<file path="src/rtl/clk_enable_gen_pkg.sv">
// -----------------------------------------------------------------------------
// clk_enable_pkg
// Shared constants and helpers for the fractional clock-enable generator.
//   ACC_W_DEF            default phase accumulator width
//   STEP_25M175_AT_100M  step for a 25.175 MHz enable from a 100 MHz clock
//   STEP_25M_AT_100M     step for a 25 MHz enable from a 100 MHz clock
//   step_for()           rounded step for f_out from f_clk at ACC_W_DEF bits
//   ch_idx_w()           width of a channel index (never below 1)
// -----------------------------------------------------------------------------
package clk_enable_pkg;

  localparam int ACC_W_DEF = 32;

  localparam logic [31:0] STEP_25M175_AT_100M = 32'd1081258017;
  localparam logic [31:0] STEP_25M_AT_100M    = 32'h4000_0000;

  // step = round(f_out * 2^ACC_W / f_clk); the half-divisor term does the rounding.
  function automatic logic [ACC_W_DEF-1:0] step_for(input longint unsigned f_out_hz,
                                                    input longint unsigned f_clk_hz);
    longint unsigned num;
    num = (f_out_hz << ACC_W_DEF) + (f_clk_hz >> 1);
    return ACC_W_DEF'(num / f_clk_hz);
  endfunction

  function automatic int ch_idx_w(input int num_ch);
    return (num_ch <= 2) ? 1 : $clog2(num_ch);
  endfunction

endpackage

</file>
<file path="src/rtl/clk_enable_gen_if.sv">
// -----------------------------------------------------------------------------
// clk_enable_gen_if
// Control/status bundle of the clock-enable generator.
//   wr_en, wr_ch, wr_step  step write strobe, target channel, new step
//   phase_rst              resynchronise all accumulators
//   tick                   per-channel one-cycle enable pulses
//   ch_locked, locked      per-channel and global lock status
// master: the controller driving writes; slave: the generator.
// -----------------------------------------------------------------------------
interface clk_enable_gen_if
  import clk_enable_pkg::*;
#(
  parameter int NUM_CH = 4,
  parameter int ACC_W  = ACC_W_DEF
);
  localparam int CH_W = ch_idx_w(NUM_CH);

  logic              wr_en;
  logic [CH_W-1:0]   wr_ch;
  logic [ACC_W-1:0]  wr_step;
  logic              phase_rst;
  logic [NUM_CH-1:0] tick;
  logic [NUM_CH-1:0] ch_locked;
  logic              locked;

  modport master (
    output wr_en, wr_ch, wr_step, phase_rst,
    input  tick, ch_locked, locked
  );

  modport slave (
    input  wr_en, wr_ch, wr_step, phase_rst,
    output tick, ch_locked, locked
  );

endinterface

</file>
<file path="src/rtl/clk_enable_gen_channel.sv">
// -----------------------------------------------------------------------------
// clk_enable_channel
// One phase-accumulator enable channel with a single pending-step slot.
//   i_clk, i_rst   system clock, synchronous active-high reset
//   i_started      startup period elapsed; gates ticks and lock
//   i_wr           write strobe for this channel (already decoded)
//   i_wr_step      step value carried by the write
//   i_phase_rst    zero the accumulator and apply any pending step now
//   o_tick         registered one-cycle enable pulse
//   o_locked       running at the programmed step with no write pending
// -----------------------------------------------------------------------------
module clk_enable_channel #(
  parameter int               ACC_W        = 32,
  parameter logic [ACC_W-1:0] DEFAULT_STEP = '0
) (
  input  logic             i_clk,
  input  logic             i_rst,
  input  logic             i_started,
  input  logic             i_wr,
  input  logic [ACC_W-1:0] i_wr_step,
  input  logic             i_phase_rst,
  output logic             o_tick,
  output logic             o_locked
);

  logic [ACC_W-1:0] r_acc;
  logic [ACC_W-1:0] r_step;
  logic [ACC_W-1:0] r_pend_step;
  logic             r_pending;
  logic             r_tick_p1;
  logic             r_locked;

  logic [ACC_W:0]   w_sum;
  logic             w_carry;
  logic             w_apply;

  assign w_sum   = {1'b0, r_acc} + {1'b0, r_step};
  assign w_carry = w_sum[ACC_W];

  // A pending step is swapped in only at a period boundary so no enable period
  // is ever shortened or stretched. A zero step never carries, so it would
  // otherwise wait forever; switch it on the next cycle instead.
  assign w_apply = r_pending & (w_carry | (r_step == '0));

  // ---- stage p0 -> p1: accumulate, register tick and lock ----
  always_ff @(posedge i_clk) begin
    if (i_rst) begin
      r_acc     <= '0;
      r_step    <= DEFAULT_STEP;
      r_pending <= 1'b0;
      r_tick_p1 <= 1'b0;
      r_locked  <= 1'b0;
    end else if (i_phase_rst) begin
      // Resync: a write in the same cycle goes straight into step.
      r_acc     <= '0;
      r_tick_p1 <= 1'b0;
      r_pending <= 1'b0;
      r_locked  <= i_started;
      if (i_wr) begin
        r_step <= i_wr_step;
      end else if (r_pending) begin
        r_step <= r_pend_step;
      end
    end else begin
      r_acc     <= w_sum[ACC_W-1:0];
      // The tick of the boundary cycle still belongs to the old step.
      r_tick_p1 <= w_carry & i_started;
      if (w_apply) begin
        r_step <= r_pend_step;
      end
      // A write landing on the switch cycle stays pending for the next boundary.
      if (i_wr) begin
        r_pending <= 1'b1;
        r_locked  <= 1'b0;
      end else if (w_apply) begin
        r_pending <= 1'b0;
        r_locked  <= i_started;
      end else begin
        r_locked  <= i_started & ~r_pending;
      end
    end
  end

  // Pending slot holds data only; its validity lives in r_pending.
  always_ff @(posedge i_clk) begin
    if (i_wr && !i_phase_rst) begin
      r_pend_step <= i_wr_step;
    end
  end

  assign o_tick   = r_tick_p1;
  assign o_locked = r_locked;

endmodule

</file>
<file path="src/rtl/clk_enable_gen.sv">
// -----------------------------------------------------------------------------
// clk_enable_gen
// Runtime-programmable fractional clock-enable generator, NUM_CH channels.
// Average tick rate of channel i = f_clk * step[i] / 2^ACC_W.
//   i_clk          system clock
//   i_rst          synchronous active-high reset
//   bus (slave)    wr_en/wr_ch/wr_step step writes, phase_rst resync,
//                  tick[NUM_CH] enables, ch_locked[NUM_CH], locked
// Parameters: NUM_CH (1..16), ACC_W, DEFAULT_STEP (packed per channel, ch0 in
// the low bits), STARTUP_CYCLES (1..65535) before any tick may assert.
// -----------------------------------------------------------------------------
module clk_enable_gen
  import clk_enable_pkg::*;
#(
  parameter int                      NUM_CH         = 4,
  parameter int                      ACC_W          = ACC_W_DEF,
  parameter logic [NUM_CH*ACC_W-1:0] DEFAULT_STEP   = {NUM_CH{STEP_25M175_AT_100M}},
  parameter int                      STARTUP_CYCLES = 16
) (
  input  logic             i_clk,
  input  logic             i_rst,
  clk_enable_gen_if.slave  bus
);

  localparam int              CH_W    = ch_idx_w(NUM_CH);
  localparam int              CNT_W   = $clog2(STARTUP_CYCLES + 1);
  localparam logic [CNT_W-1:0] CNT_MAX = CNT_W'(STARTUP_CYCLES);

  logic [CNT_W-1:0]  r_cnt;
  logic              r_locked;
  logic              w_started;
  logic [NUM_CH-1:0] w_wr;
  logic [NUM_CH-1:0] w_tick;
  logic [NUM_CH-1:0] w_ch_locked;

  // ---- startup counter: counts up once, then holds ----
  always_ff @(posedge i_clk) begin
    if (i_rst) begin
      r_cnt <= '0;
    end else if (r_cnt != CNT_MAX) begin
      r_cnt <= r_cnt + 1'b1;
    end
  end

  assign w_started = (r_cnt == CNT_MAX);

  genvar g;
  generate
    for (g = 0; g < NUM_CH; g++) begin : g_ch
      // Only existing channels get a decode line, so an out-of-range index
      // matches nothing and the write is dropped.
      assign w_wr[g] = bus.wr_en && (bus.wr_ch == CH_W'(g));

      clk_enable_channel #(
        .ACC_W        (ACC_W),
        .DEFAULT_STEP (DEFAULT_STEP[g*ACC_W +: ACC_W])
      ) u_ch (
        .i_clk       (i_clk),
        .i_rst       (i_rst),
        .i_started   (w_started),
        .i_wr        (w_wr[g]),
        .i_wr_step   (bus.wr_step),
        .i_phase_rst (bus.phase_rst),
        .o_tick      (w_tick[g]),
        .o_locked    (w_ch_locked[g])
      );
    end
  endgenerate

  // ---- global lock: registered reduction of the per-channel lock bits ----
  always_ff @(posedge i_clk) begin
    if (i_rst) begin
      r_locked <= 1'b0;
    end else begin
      r_locked <= w_started & (&w_ch_locked);
    end
  end

  assign bus.tick      = w_tick;
  assign bus.ch_locked = w_ch_locked;
  assign bus.locked    = r_locked;

endmodule

</file>
<file path="src/flat_wrapper.sv">
// flat-port wrapper written by rule: the top's interface ports become plain ports
module clk_enable_gen_flat import clk_enable_pkg::*;
#(
  parameter int                      NUM_CH         = 4,
  parameter int                      ACC_W          = ACC_W_DEF,
  parameter logic [NUM_CH*ACC_W-1:0] DEFAULT_STEP   = {NUM_CH{STEP_25M175_AT_100M}},
  parameter int                      STARTUP_CYCLES = 16
)
  (i_clk, i_rst, bus_wr_en, bus_wr_ch, bus_wr_step, bus_phase_rst, bus_tick, bus_ch_locked, bus_locked);
  clk_enable_gen_if #(.NUM_CH(NUM_CH), .ACC_W(ACC_W)) bus_i ();
  input  logic i_clk;
  input  logic i_rst;
  input wire logic [$bits(bus_i.wr_en)-1:0] bus_wr_en;
  input wire logic [$bits(bus_i.wr_ch)-1:0] bus_wr_ch;
  input wire logic [$bits(bus_i.wr_step)-1:0] bus_wr_step;
  input wire logic [$bits(bus_i.phase_rst)-1:0] bus_phase_rst;
  output wire logic [$bits(bus_i.tick)-1:0] bus_tick;
  output wire logic [$bits(bus_i.ch_locked)-1:0] bus_ch_locked;
  output wire logic [$bits(bus_i.locked)-1:0] bus_locked;
  assign bus_i.wr_en = bus_wr_en;
  assign bus_i.wr_ch = bus_wr_ch;
  assign bus_i.wr_step = bus_wr_step;
  assign bus_i.phase_rst = bus_phase_rst;
  assign bus_tick = bus_i.tick;
  assign bus_ch_locked = bus_i.ch_locked;
  assign bus_locked = bus_i.locked;
  clk_enable_gen #(.NUM_CH(NUM_CH), .ACC_W(ACC_W), .DEFAULT_STEP(DEFAULT_STEP), .STARTUP_CYCLES(STARTUP_CYCLES)) u_core (.i_clk(i_clk), .i_rst(i_rst), .bus(bus_i));
endmodule
</file>
<file path="config.mk">
export PLATFORM = ihp-sg13g2
export DESIGN_NAME = clk_enable_gen_flat
export DESIGN_NICKNAME = d
export VERILOG_FILES = /design/src/rtl/clk_enable_gen_pkg.sv /design/src/rtl/clk_enable_gen_if.sv /design/src/rtl/clk_enable_gen_channel.sv /design/src/rtl/clk_enable_gen.sv /design/src/flat_wrapper.sv
export SDC_FILE = /design/constraint.sdc
export NUM_CORES = 1
export LEC_CHECK = 0
export ABC_CLOCK_PERIOD_IN_PS = 4100
export BUFFER_PORTS_ARGS = -buffer_cell sg13g2_buf_2
export CORE_UTILIZATION = 44
export CTS_BUF_LIST = sg13g2_buf_4
export CTS_CLUSTER_DIAMETER = 50
export DETAILED_ROUTE_END_ITERATION = 12
export GPL_TIMING_DRIVEN = 0
export PLACE_DENSITY = 0.73
export REMOVE_ABC_BUFFERS = 1
export SYNTH_ARGS = -nofsm -noshare
export SYNTH_HDL_FRONTEND = slang
export SYNTH_SLANG_ARGS = --single-unit
</file>
<file path="constraint.sdc">
create_clock -name i_clk -period 4.1 [get_ports i_clk]
set_input_delay 0 -clock i_clk [delete_from_list [all_inputs] [get_ports i_clk]]
set_output_delay 0 -clock i_clk [all_outputs]
set_load 0.02 [all_outputs]
</file>
* After elaboration in Yosys (flattened, before gate mapping)
Cells that the tools add are included.
** Word-level totals
- Latch bits :: 0
- Memories kept :: 0
- Logic and storage cells :: 125
- Bits in registers :: 402
- Output and inout bits :: 9
- RAM bits :: 0
- ROM bits :: 0
- Bits of input ports :: 38
** Operators by class
- Order comparisons :: 0
- Multiply operators :: 0
- Mux-type cells :: 36
- Eq/ne operators :: 9
- Divide/modulo/power cells :: 0
- $add $sub $neg :: 5
- Reduce and logical (&&, ||, !) cells :: 28
- Shift-type cells :: 0
- Bitwise gates (word level) :: 21
** Operators by type and width (count)
- $mux 32 :: 16
- $add 32x32->33 :: 4
- $logic_not 32->1 :: 4
- $mux 1 :: 20
- $reduce_bool 2->1 :: 8
- $and 1x1->1 :: 13
- $ne 3x1->1 const B :: 4
- $logic_and 1x1->1 :: 8
- $reduce_and 2->1 :: 4
- $add 5x1->5 const B :: 1
- $eq 5x5->1 const B :: 1
- $ne 5x5->1 const B :: 1
- $eq 2x2->1 const B :: 2
- $not 1->1 :: 4
- $or 1x1->1 :: 4
- $reduce_and 4->1 :: 1
- $eq 2x1->1 const B :: 1
- $logic_not 2->1 :: 1
- $reduce_or 2->1 :: 1
- $logic_not 1->1 :: 1

* Depth between registers and ports, before layout
Gate-level depths: netlist of run 1.
- Word-level depth :: 6
- Gate-level depth with buffers :: 20
- Depth with buffers taken out :: 13

* Cells and area by module
A second synthesis of run 1 with hierarchy kept.
** Unflattened totals
- Cells, all modules :: 2762
- Area total of the unflattened synthesis :: 44990.2 sq um
** Modules (own cells, without submodules)
- clk_enable_channel :: cells an instance 683, area each 11112.8 sq um, instances 4, seq. area each 4849.9 sq um
- clk_enable_gen :: cells an instance 30, area each 538.9 sq um, instances 1, seq. area each 293.9 sq um

* Worst setup path before layout of run 1
OpenSTA, ideal clock, no wires.
- Path kind :: flip-flop to flip-flop
- Start :: register u_core.g_ch[0].u_ch.r_step[0]
- End :: register u_core.g_ch[0].u_ch.r_step[2]
- Required time :: 3.968 ns
- Setup slack :: 1.929 ns
- Library setup time :: 0.132 ns
- Stages on the path, launching flop included :: 21
- Buffers on the path :: 7
- Period minus slack after synthesis :: 2.171 ns
- Data arrival time :: 2.040 ns
- Cell sequence :: dfrbpq_1 -> buf_8 -> a22oi_1 -> o21ai_1 -> nand3_1 -> a21oi_2 -> o21ai_1 -> buf_4 -> o21ai_1 -> a221oi_1 -> o21ai_1 -> buf_2 -> and3_1 -> buf_4 -> a221oi_1 -> buf_2 -> nor2_2 -> buf_8 -> buf_8 -> nor2_1 -> nor3_1
** Between the ends
- Longest elaborated chain between the ends :: 5
- Elaborated cells on any way between the ends :: 6
- Those cells by class :: 1 x add/sub; 2 x bitwise; 3 x reduce/logical
** Ends and longest elaborated chain
- start, declared :: RTL line clk_enable_gen_channel.sv:27 : logic [ACC_W-1:0] r_step;
- start signal, assigned :: RTL line clk_enable_gen_channel.sv:60 : r_step <= i_wr_step;
- start signal, assigned :: RTL line clk_enable_gen_channel.sv:62 : r_step <= r_pend_step;
- start signal, assigned :: RTL line clk_enable_gen_channel.sv:69 : r_step <= r_pend_step;
- $add 32x32->33 or $logic_not 32->1 (tied branches) :: RTL line clk_enable_gen_channel.sv:37, clk_enable_gen_channel.sv:43
- $or 1x1->1 (*) :: RTL line clk_enable_gen_channel.sv:43 : assign w_apply = r_pending & (w_carry | (r_step == '0));
- $and 1x1->1 (*) :: RTL line clk_enable_gen_channel.sv:43
- $reduce_bool 2->1 (no line) (*)
- $reduce_and 2->1 (no line) (*)
Mark *: on every way between the ends. The rest lies on a longest branch, timed or not.
A chain may end at the register's enable or synchronous reset.

* Final worst setup path of run 1
- Start :: register u_core.g_ch[0].u_ch.r_step[0]
- End :: register u_core.g_ch[0].u_ch.r_step[19]
The elaborated chain is that of the path after synthesis.

==> impl_metrics.ini, run 1 <==
[routing]
postRouteAntennaNets = 0
dr.pass1.iters = 5
drc = 0
drt_wl_total_um = 78300
viasPerCell = 5.80
wl_per_cell_um = 25.2
dr.first_iter.drc_count = 943
dr_total_vias = 18000

[placed_design]
place_congestion = 0.470
dp_hpwl_um = 59500
dpl_worst_slack_ps = 670
port_buffers = 46

[sta]
finalSetupViolations = 0
layout_setup_ws_ps = 612
worst_pin_slew_ps = 446
finalHoldViolCount = 0
drv_fanout = 1
relSlewSlack_pct = 82.2
clock_skew_ps = 31.1
rsz0062_at_grt = false
fmaxAchievable_mhz = 287
slew_violations = 0
period_minus_slack_ps = 3490
fin_crit_sh_pct = 85.1

[run_status]
status = finished with violations
violations = max-fanout violations

[clock_tree]
cts_tree = done
insertion_delay_ps = 520
h-tree-depth = 4
cts_num_sinks = 402
cts_root_buf = buf_4
clock_path_buffers = 3
clk_pin_slew_ps = 60
cts_made_buffers = 87

[pwr]
peakVddDrop_mv = 5.16
p_leak_nw = 3330
power_w = 0.00875
power_density_mw_per_mm2 = 185

[grt]
grt_max_degree = 17
grt_pass1_wl_um = 121000
grt_pass1_vias = 17900
grt_usage_pct = 8.42
gr-total-overflow = 0
antenna_found_initial = 2

[floorplan]
rows = 82
die-area_mm2 = 0.122
nWellTaps = 0
initial_core_util_pct = 44.6
ios = 47
fp.dieW_um = 349
die_h_um = 349
core_area_mm2 = 0.0972

[yosys]
synthesis.area_mm2 = 0.0434
synthCells = 2679
syn_avg_cell_area_um2 = 16.2
yosysSeqAreaShare_pct = 45.4
ys_ff_latch = 402
yosys_warnings = 1
synth_ff_type = dfrbpq_1
ys_types = 34

[worst_setup_path]
reg2reg_depth = 18
timing.rr.start = u_core.g_ch[0].u_ch.r_step[0]
worstPathArrival_ps = 3890
crit_type = flip-flop to flip-flop
reg2reg_slack_ps = 610
r2r-end = u_core.g_ch[0].u_ch.r_step[19]
end_kind = flip-flop
cp_max_fo = 8
critPathLaunchType = flip-flop
worstPathRequired_ps = 4500

[final_layout]
nFillCells = 5613
num-nets-final = 3087
synthToLayoutAreaGrowth_pct = 8.81
n_antenna_cell = 0
final-seq-area_mm2 = 0.0197
mostFrequentLayoutCells = dfrbpq_1 (402), tiehi (402), nor2_1 (375)
drive_gt1_share_pct = 7.23
multi_input_area_mm2 = 0.0203
final_util_pct = 48.6

[min_path]
worst_hold_path_type = input pin to flip-flop
min_from = i_rst
whs_path_depth = 4
min_to = u_core.g_ch[1].u_ch.r_step[26]

[job]
cap_violations = 0
registers in the layout, indices dropped and copies added (netlist names):
name and count:
u_core.bus.locked 1, u_core.g_ch.u_ch.o_locked 4, u_core.g_ch.u_ch.o_tick 4, u_core.g_ch.u_ch.r_acc 128, u_core.g_ch.u_ch.r_pend_step 128, u_core.g_ch.u_ch.r_pending 4
u_core.g_ch.u_ch.r_step 128, u_core.r_cnt 5
synth_stat cells, types with 65 or more instances:
cell type	instances	share of area (%)
dfrbpq_1	402	45
nor2_1	375	6.3
nor2b_1	66	1.4
nand2_1	135	2.3
xnor2_1	168	5.6
mux2_1	258	11
inv_1	77	0.97
o21ai_1	122	2.6
nor3_1	150	3.1
a21oi_1	130	2.7
buf_1	295	4.9
xor2_1	65	2.2
metrics by stage:
| stage | hold WS (ps) | TNS [ps] | cell area [um2] | cells |
|---|---|---|---|---|
| after floorplan | 52.7 | 0 | 43300 | 2731 |
| after global routing | 50.2 | 0 | 47200 | 3100 |
| final | 107 | 0 | 47200 | 3100 |
| after CTS | 64.9 | 0 | 47200 | 3100 |
| after global placement | 242 | -140440 | 43700 | 2777 |
| after detailed placement | 243 | 0 | 44800 | 2924 |
area by class of cell:
cell class              count  area share [%]
inverters                  77           0.888
clock inverters            43           0.834
flip-flops and latches    402            41.7
tie cells                 402            6.18
multi-input cells        1850            43.0
repair buffers            229            4.39
clock buffers              97            2.98
where the power goes:
group / internal, W / switching, W
Combinational: 0.000463 / 0.000415
Clock: 0.000948 / 0.00108
Sequential: 0.00569 / 0.000162
routing by layer:
metal   vias up  track usage (%)  wire length, um
Metal2     8053             20.5            40800
Metal4        4           0.0346             2620
Metal5        -                0               26
Metal1     9560                -                -
Metal3      367             13.8            34800
worst max-delay path by stage:
| stage | from | to | slack, ps | depth (start not counted) |
|---|---|---|---|---|
| finish | u_core.g_ch[0].u_ch.r_step[0] | u_core.g_ch[0].u_ch.r_step[19] | 610 | 18 |
| global route | u_core.g_ch[0].u_ch.r_step[0] | u_core.g_ch[0].u_ch.r_step[19] | 350 | 18 |
| CTS | u_core.g_ch[0].u_ch.r_step[0] | u_core.g_ch[0].u_ch.r_step[19] | 670 | 18 |
| detailed placement | u_core.g_ch[0].u_ch.r_step[0] | u_core.g_ch[0].u_ch.r_step[19] | 670 | 18 |
| global placement | bus_wr_ch[1] | u_core.g_ch[1].u_ch.r_step[22] | -1810 | 7 |
| floorplan | u_core.g_ch[1].u_ch.r_step[1] | u_core.g_ch[1].u_ch.r_step[19] | 140 | 13 |
cell families after synthesis:
kind of cell / share of synthesized area, %
AOI/OAI and AO/OA: 8.18
xor gates and xnor gates: 7.80
DFF: 45.4
and+or+nand+nor: 20.0
other: 0.0167
muxes: 10.8
buffers and inverters: 7.79
critical path, stage by stage, from the launching register on:
cell      delay [ps]
dfrbpq_1         240
a22oi_1          110
o21ai_1          170
nand3_1          140
a21oi_2          160
o21ai_1          200
o21ai_1          220
a221oi_1         150
o21ai_1          220
a21o_1           230
a221oi_1         110
buf_1            210
buf_1            230
nor2_2            80
buf_1            150
buf_1            250
buf_1            260
mux2_1           210
nor2_1            50
repair_timing:
item	in CTS	in global routing
hold buffers	36	0
setup buffers	0	0
gates resized for setup	0	0
endpoints found under the hold margin	260	0
Power figures use the tool's default switching activity.
==> inputs of run 2 (changes only) <==
--- a/config.mk
+++ b/config.mk
@@ -7,12 +7,12 @@
 export LEC_CHECK = 0
 export ABC_CLOCK_PERIOD_IN_PS = 4100
 export BUFFER_PORTS_ARGS = -buffer_cell sg13g2_buf_2
-export CORE_UTILIZATION = 44
+export CORE_UTILIZATION = 40
 export CTS_BUF_LIST = sg13g2_buf_4
 export CTS_CLUSTER_DIAMETER = 50
 export DETAILED_ROUTE_END_ITERATION = 12
 export GPL_TIMING_DRIVEN = 0
-export PLACE_DENSITY = 0.73
+export PLACE_DENSITY = 0.68
 export REMOVE_ABC_BUFFERS = 1
 export SYNTH_ARGS = -nofsm -noshare
 export SYNTH_HDL_FRONTEND = slang
==> run 2 against run 1 <==
- the flow still finishes with violations (max-fanout violations)
- largest power group unchanged
- worst hold slack lost 54 ps
- die area grew 9.0%
- critical path depth is the same
- final area shrank 0.91%
- fmax shrank 2.1%
- critical endpoint is now u_core.g_ch[0].u_ch.r_step[6]
- wire length grew 0.33%
- setup slack lost 75 ps
- total power shrank 2.8%
- non-clock buffer count shrank 5
- via count shrank 3.2%
==> impl_metrics.ini, run 2 (synthesis gave the netlist of run 1 again) <==
[grt]
grt_pass1_wl_um = 121000
grt_usage_pct = 7.67
grt_pass1_vias = 17700
antenna_found_initial = 0
grt_max_degree = 17
gr-total-overflow = 0

[pwr]
p_int_w = 0.00692
p_leak_nw = 3950
combPwrFrac_pct = 10.4
peakVddDrop_mv = 4.57
p_seq_share_pct = 68.7
swShare_pct = 18.6
power_density_mw_per_mm2 = 182
netSwitchingPower_w = 0.00159
clkPwrFrac_pct = 20.9

[sta]
setup_tns_ps = 0
worst_pin_slew_ps = 582
period_minus_slack_ps = 3560
timing.hold.ws_ps = 52.9
clock_skew_ps = 31.3
finalHoldViolCount = 0
rsz0062_at_grt = false
finalSetupViolations = 0
fmaxAchievable_mhz = 281
drv_fanout = 1
slew_violations = 0
fin_crit_sh_pct = 86.9
layout_setup_ws_ps = 537
relSlewSlack_pct = 76.8

[run_status]
status = finished with violations
violations = max-fanout violations

[clock_tree]
clock_path_buffers = 3
cts_num_sinks = 402
cts_root_buf = buf_4
clk_pin_slew_ps = 50
cts_setup_buffers = 0
h-tree-depth = 4
insertion_delay_ps = 470
cts_tree = done
cts_made_buffers = 78

[floorplan]
initial_core_util_pct = 40.6
core_area_mm2 = 0.107
ios = 47
die_h_um = 364
fp.dieW_um = 364
die-area_mm2 = 0.133
nWellTaps = 0
rows = 86

[routing]
dr.first_iter.drc_count = 808
dr_total_vias = 17400
postRouteAntennaNets = 0
drt_wl_total_um = 78500
wl_metal3_um = 39000
dr_wl_metal4_um = 1040
drc = 0
dr.pass1.iters = 5
metal2_length_um = 38500
viasPerCell = 5.68
wl_per_cell_um = 25.6

[final_layout]
final_util_pct = 43.8
mostFrequentLayoutCells = dfrbpq_1 (402), tiehi (402), nor2_1 (375)
nFillCells = 6400
synthToLayoutAreaGrowth_pct = 7.82
n_antenna_cell = 0
largestRegisters = u_core.g_ch.u_ch.r_acc (128), u_core.g_ch.u_ch.r_pend_step (128), u_core.g_ch.u_ch.r_step (128)
drive_gt1_share_pct = 6.36
num-nets-final = 3073

[placed_design]
dpl_worst_slack_ps = 574
dp_hpwl_um = 58600
place_congestion = 0.476
port_buffers = 46

[worst_setup_path]
critPathLaunch = u_core.g_ch[0].u_ch.r_step[0]
timing.rr.start = u_core.g_ch[0].u_ch.r_step[0]
critPathLaunchType = flip-flop
crit_type = flip-flop to flip-flop
worstPathRequired_ps = 4450
cp_max_fo = 8
end_kind = flip-flop
worstPathArrival_ps = 3910

[min_path]
min_from = bus_wr_en
worst_hold_path_type = input pin to flip-flop

[job]
cap_violations = 0
## run 2: what timing repair did
item | CTS | global route
endpoints found under the hold margin | 253 | 0
hold buffers | 35 | 0
gates resized for setup | 0 | 0
## run 2: path summary, 6_finish.rpt
kind	end	depth (start not counted)	slack, ps
setup / recovery	u_core.g_ch[0].u_ch.r_step[6]	18	540
hold / removal	u_core.g_ch[0].u_ch.r_pending	4	50
setup reg to reg	u_core.g_ch[0].u_ch.r_step[6]	18	540
hold reg to reg	u_core.bus.locked	2	290
## run 2: final cells by class
cell class | count | area [um2] | share of cell area (%)
multi-input combinational | 1850 | 20300 | 43.4
clock buffer | 81 | 1180 | 2.51
timing repair buffer | 224 | 2030 | 4.33
inverter | 77 | 419 | 0.896
tie | 402 | 2920 | 6.24
clock inverter | 30 | 241 | 0.516
sequential | 402 | 19700 | 42.1
## run 2: power by group through the flow
| stage | clock network (W) | registers [W] | logic [W] |
|---|---|---|---|
| 2_1_floorplan | 0 | 0.00586 | 0.000669 |
| 3_3_place_gp | 0 | 0.00591 | 0.000843 |
| 3_5_place_dp | 0 | 0.00592 | 0.000847 |
| 4_1_cts | 0.00180 | 0.00584 | 0.000877 |
| 5_1_grt | 0.00196 | 0.00587 | 0.000973 |
| 6_report | 0.00178 | 0.00585 | 0.000881 |
## run 2: layer usage
layer | up-vias | part of all wire (%) | global-route usage (%)
Metal1 | 9494 | - | -
Metal2 | 7742 | 49 | 16.7
Metal3 | 177 | 50 | 14.1
Metal4 | 3 | 1.3 | 0
Metal5 | - | 0.017 | 0
## run 2: stage by stage
step,instance area [um2],total power (W),std cells
after detailed placement,44800,0.00677,2920
final,46800,0.00851,3066
after global placement,43700,0.00675,2777
after CTS,46800,0.00852,3066
after floorplan,43300,0.00653,2731
after global routing,46800,0.00880,3066
## run 2: worst max-delay path: stages, from the launching register on
cell and delay [ps]:
dfrbpq_1 240, a22oi_1 110, o21ai_1 190, nand3_1 150
a21oi_2 150, o21ai_1 210, o21ai_1 250, a221oi_1 160
o21ai_1 210, a21o_1 230, a221oi_1 110, buf_1 180
buf_1 190, nor2_2 160, buf_1 220, buf_1 210
buf_1 220, mux2_1 200, nor2_1 50
==> inputs of run 3 (changes only) <==
--- a/config.mk
+++ b/config.mk
@@ -7,12 +7,12 @@
 export LEC_CHECK = 0
 export ABC_CLOCK_PERIOD_IN_PS = 4100
 export BUFFER_PORTS_ARGS = -buffer_cell sg13g2_buf_2
-export CORE_UTILIZATION = 40
+export CORE_UTILIZATION = 58
 export CTS_BUF_LIST = sg13g2_buf_4
 export CTS_CLUSTER_DIAMETER = 50
 export DETAILED_ROUTE_END_ITERATION = 12
 export GPL_TIMING_DRIVEN = 0
-export PLACE_DENSITY = 0.68
+export PLACE_DENSITY = 0.89
 export REMOVE_ABC_BUFFERS = 1
 export SYNTH_ARGS = -nofsm -noshare
 export SYNTH_HDL_FRONTEND = slang
==> run 3 against run 2 <==
- the flow still finishes with violations (max-fanout violations)
- wire length rose by 6.1%
- total power rose by 0.78%
- critical path depth rose by 1
- flip-flop and latch count did not move
- die area fell by 28%
- highest routed layer unchanged
- largest power group unchanged
- global-route usage rose by 3.7 points
- via count rose by 10%
- sequential share of layout area fell by 0.14 points
- clock skew fell by 1.5 ps
==> impl_metrics.ini, run 3 (synthesis gave the netlist of run 1 again) <==
[run_status]
status = finished with violations
violations = max-fanout violations

[sta]
relSlewSlack_pct = 79.6
period_minus_slack_ps = 3580
drv_fanout = 1
slew_violations = 0
fin_crit_sh_pct = 87.2
worst_pin_slew_ps = 512
rsz0062_at_grt = false
fmaxAchievable_mhz = 280
setup_tns_ps = 0
finalSetupViolations = 0
clock_skew_ps = 29.8
finalHoldViolCount = 0

[grt]
grt_pass1_wl_um = 129000
grt_usage_pct = 11.3
antenna_found_initial = 0
gr-total-overflow = 0
grt_max_degree = 17
grt_pass1_vias = 18600

[floorplan]
die_h_um = 308
ios = 47
core_area_mm2 = 0.0733
initial_core_util_pct = 59.2
nWellTaps = 0
die-area_mm2 = 0.0951
rows = 71
fp.dieW_um = 308

[routing]
dr.first_iter.drc_count = 1327
drc = 0
metal2_length_um = 43700
dr_wl_metal4_um = 6580
dr_total_vias = 19200
viasPerCell = 6.23
dr.pass1.iters = 7
wl_per_cell_um = 27.1
postRouteAntennaNets = 0
dr.max_layer_used = Metal5
wl_metal3_um = 33000
drt_wl_total_um = 83400

[clock_tree]
cts_num_sinks = 402
clock_path_buffers = 3
cts_root_buf = buf_4
cts_tree = done
clk_pin_slew_ps = 50
cts_made_buffers = 80
cts_setup_buffers = 0
insertion_delay_ps = 460
h-tree-depth = 4

[final_layout]
nFillCells = 3439
mostFrequentLayoutCells = dfrbpq_1 (402), tiehi (402), nor2_1 (375)
num-nets-final = 3085
largestRegisters = u_core.g_ch.u_ch.r_acc (128), u_core.g_ch.u_ch.r_pend_step (128), u_core.g_ch.u_ch.r_step (128)
synthToLayoutAreaGrowth_pct = 8.19
final_util_pct = 64.0
drive_gt1_share_pct = 6.39
n_antenna_cell = 0

[pwr]
peakVddDrop_mv = 2.81
power_density_mw_per_mm2 = 183
p_leak_nw = 1920

[worst_setup_path]
reg2reg_depth = 19
end_kind = flip-flop
worstPathArrival_ps = 3900
r2r-end = u_core.g_ch[0].u_ch.r_step[3]
critPathLaunchType = flip-flop
timing.rr.start = u_core.g_ch[0].u_ch.r_step[0]
crit_type = flip-flop to flip-flop
reg2reg_slack_ps = 520
cp_max_fo = 8
worstPathRequired_ps = 4420

[job]
cap_violations = 0

[placed_design]
port_buffers = 46
place_congestion = 0.478
dp_hpwl_um = 63200

[min_path]
min_to = u_core.g_ch[0].u_ch.r_acc[8]
worst_hold_path_type = input pin to flip-flop
min_from = bus_phase_rst
whs_path_depth = 4
[run 3: cell types whose count changed in the layout (fill, tap and decap cells not counted)]
cell           before  now
inv_4              11   19
dlygate4sd3_1      35   38
inv_1              86   89
buf_1             143  150
inv_2              10    4
[run 3: power breakdown]
part	internal (W)	switching (W)	total (W)
Combinational	0.000465	0.000447	0.000912
Sequential	0.00568	0.000174	0.00586
Clock	0.000788	0.00102	0.00181
[run 3: layout make-up]
cell class                 instances  area (um2)  share of cell area (%)
clock buffer                      81        1180                    2.51
inverter                          77         419                   0.893
multi-input combinational       1850       20300                    43.2
tie                              402        2920                    6.22
sequential                       402       19700                    42.0
timing repair buffer             234        2130                    4.53
clock inverter                    35         301                   0.642
[run 3: through the flow]
stage	std cells	total power, W	instance area [um2]	setup slack [ps]	hold WS (ps)
final	3081	0.00857	46900	523	90.1
after global routing	3081	0.00883	46900	156	70.0
after CTS	3081	0.00854	46900	494	51.4
after detailed placement	2927	0.00679	44800	521	244
after global placement	2777	0.00673	43700	-1310	244
after floorplan	2731	0.00653	43300	144	52.7
[run 3: how the worst max path moves through the flow]
stage                                              from                              to  slack [ps]  cells past startpoint
after floorplan           u_core.g_ch[1].u_ch.r_step[1]  u_core.g_ch[1].u_ch.r_step[19]         140                     13
after global placement                     bus_wr_ch[1]  u_core.g_ch[1].u_ch.r_step[19]       -1310                      7
after detailed placement  u_core.g_ch[0].u_ch.r_step[0]   u_core.g_ch[0].u_ch.r_step[3]         520                     19
after CTS                 u_core.g_ch[0].u_ch.r_step[0]   u_core.g_ch[0].u_ch.r_step[3]         490                     19
after global routing      u_core.g_ch[0].u_ch.r_step[0]   u_core.g_ch[0].u_ch.r_step[3]         160                     19
final                     u_core.g_ch[0].u_ch.r_step[0]   u_core.g_ch[0].u_ch.r_step[3]         520                     19
[run 3: what timing repair did]
item,CTS,global route
setup endpoints to repair,0,0
hold buffers,38,0
resized for setup,0,0
hold endpoints to repair,250,0
[run 3: metal layers]
layer	vias up	track usage, %
Metal2	8750	29.5
Metal3	897	16.1
Metal5	-	0
Metal4	8	1.09
Metal1	9536	-
[run 3: critical path: stages (launching register included)]
cell and delay, ps:
dfrbpq_1 230, a22oi_1 110, o21ai_1 160, nand3_1 130, a21oi_2 170, o21ai_1 220
o21ai_1 240, a221oi_1 170, o21ai_1 210, and3_1 230, a221oi_1 130, buf_1 150
buf_1 150, nor2_2 80, buf_1 160, buf_1 210, buf_1 230, buf_1 220
mux2_1 200, nor2_1 50
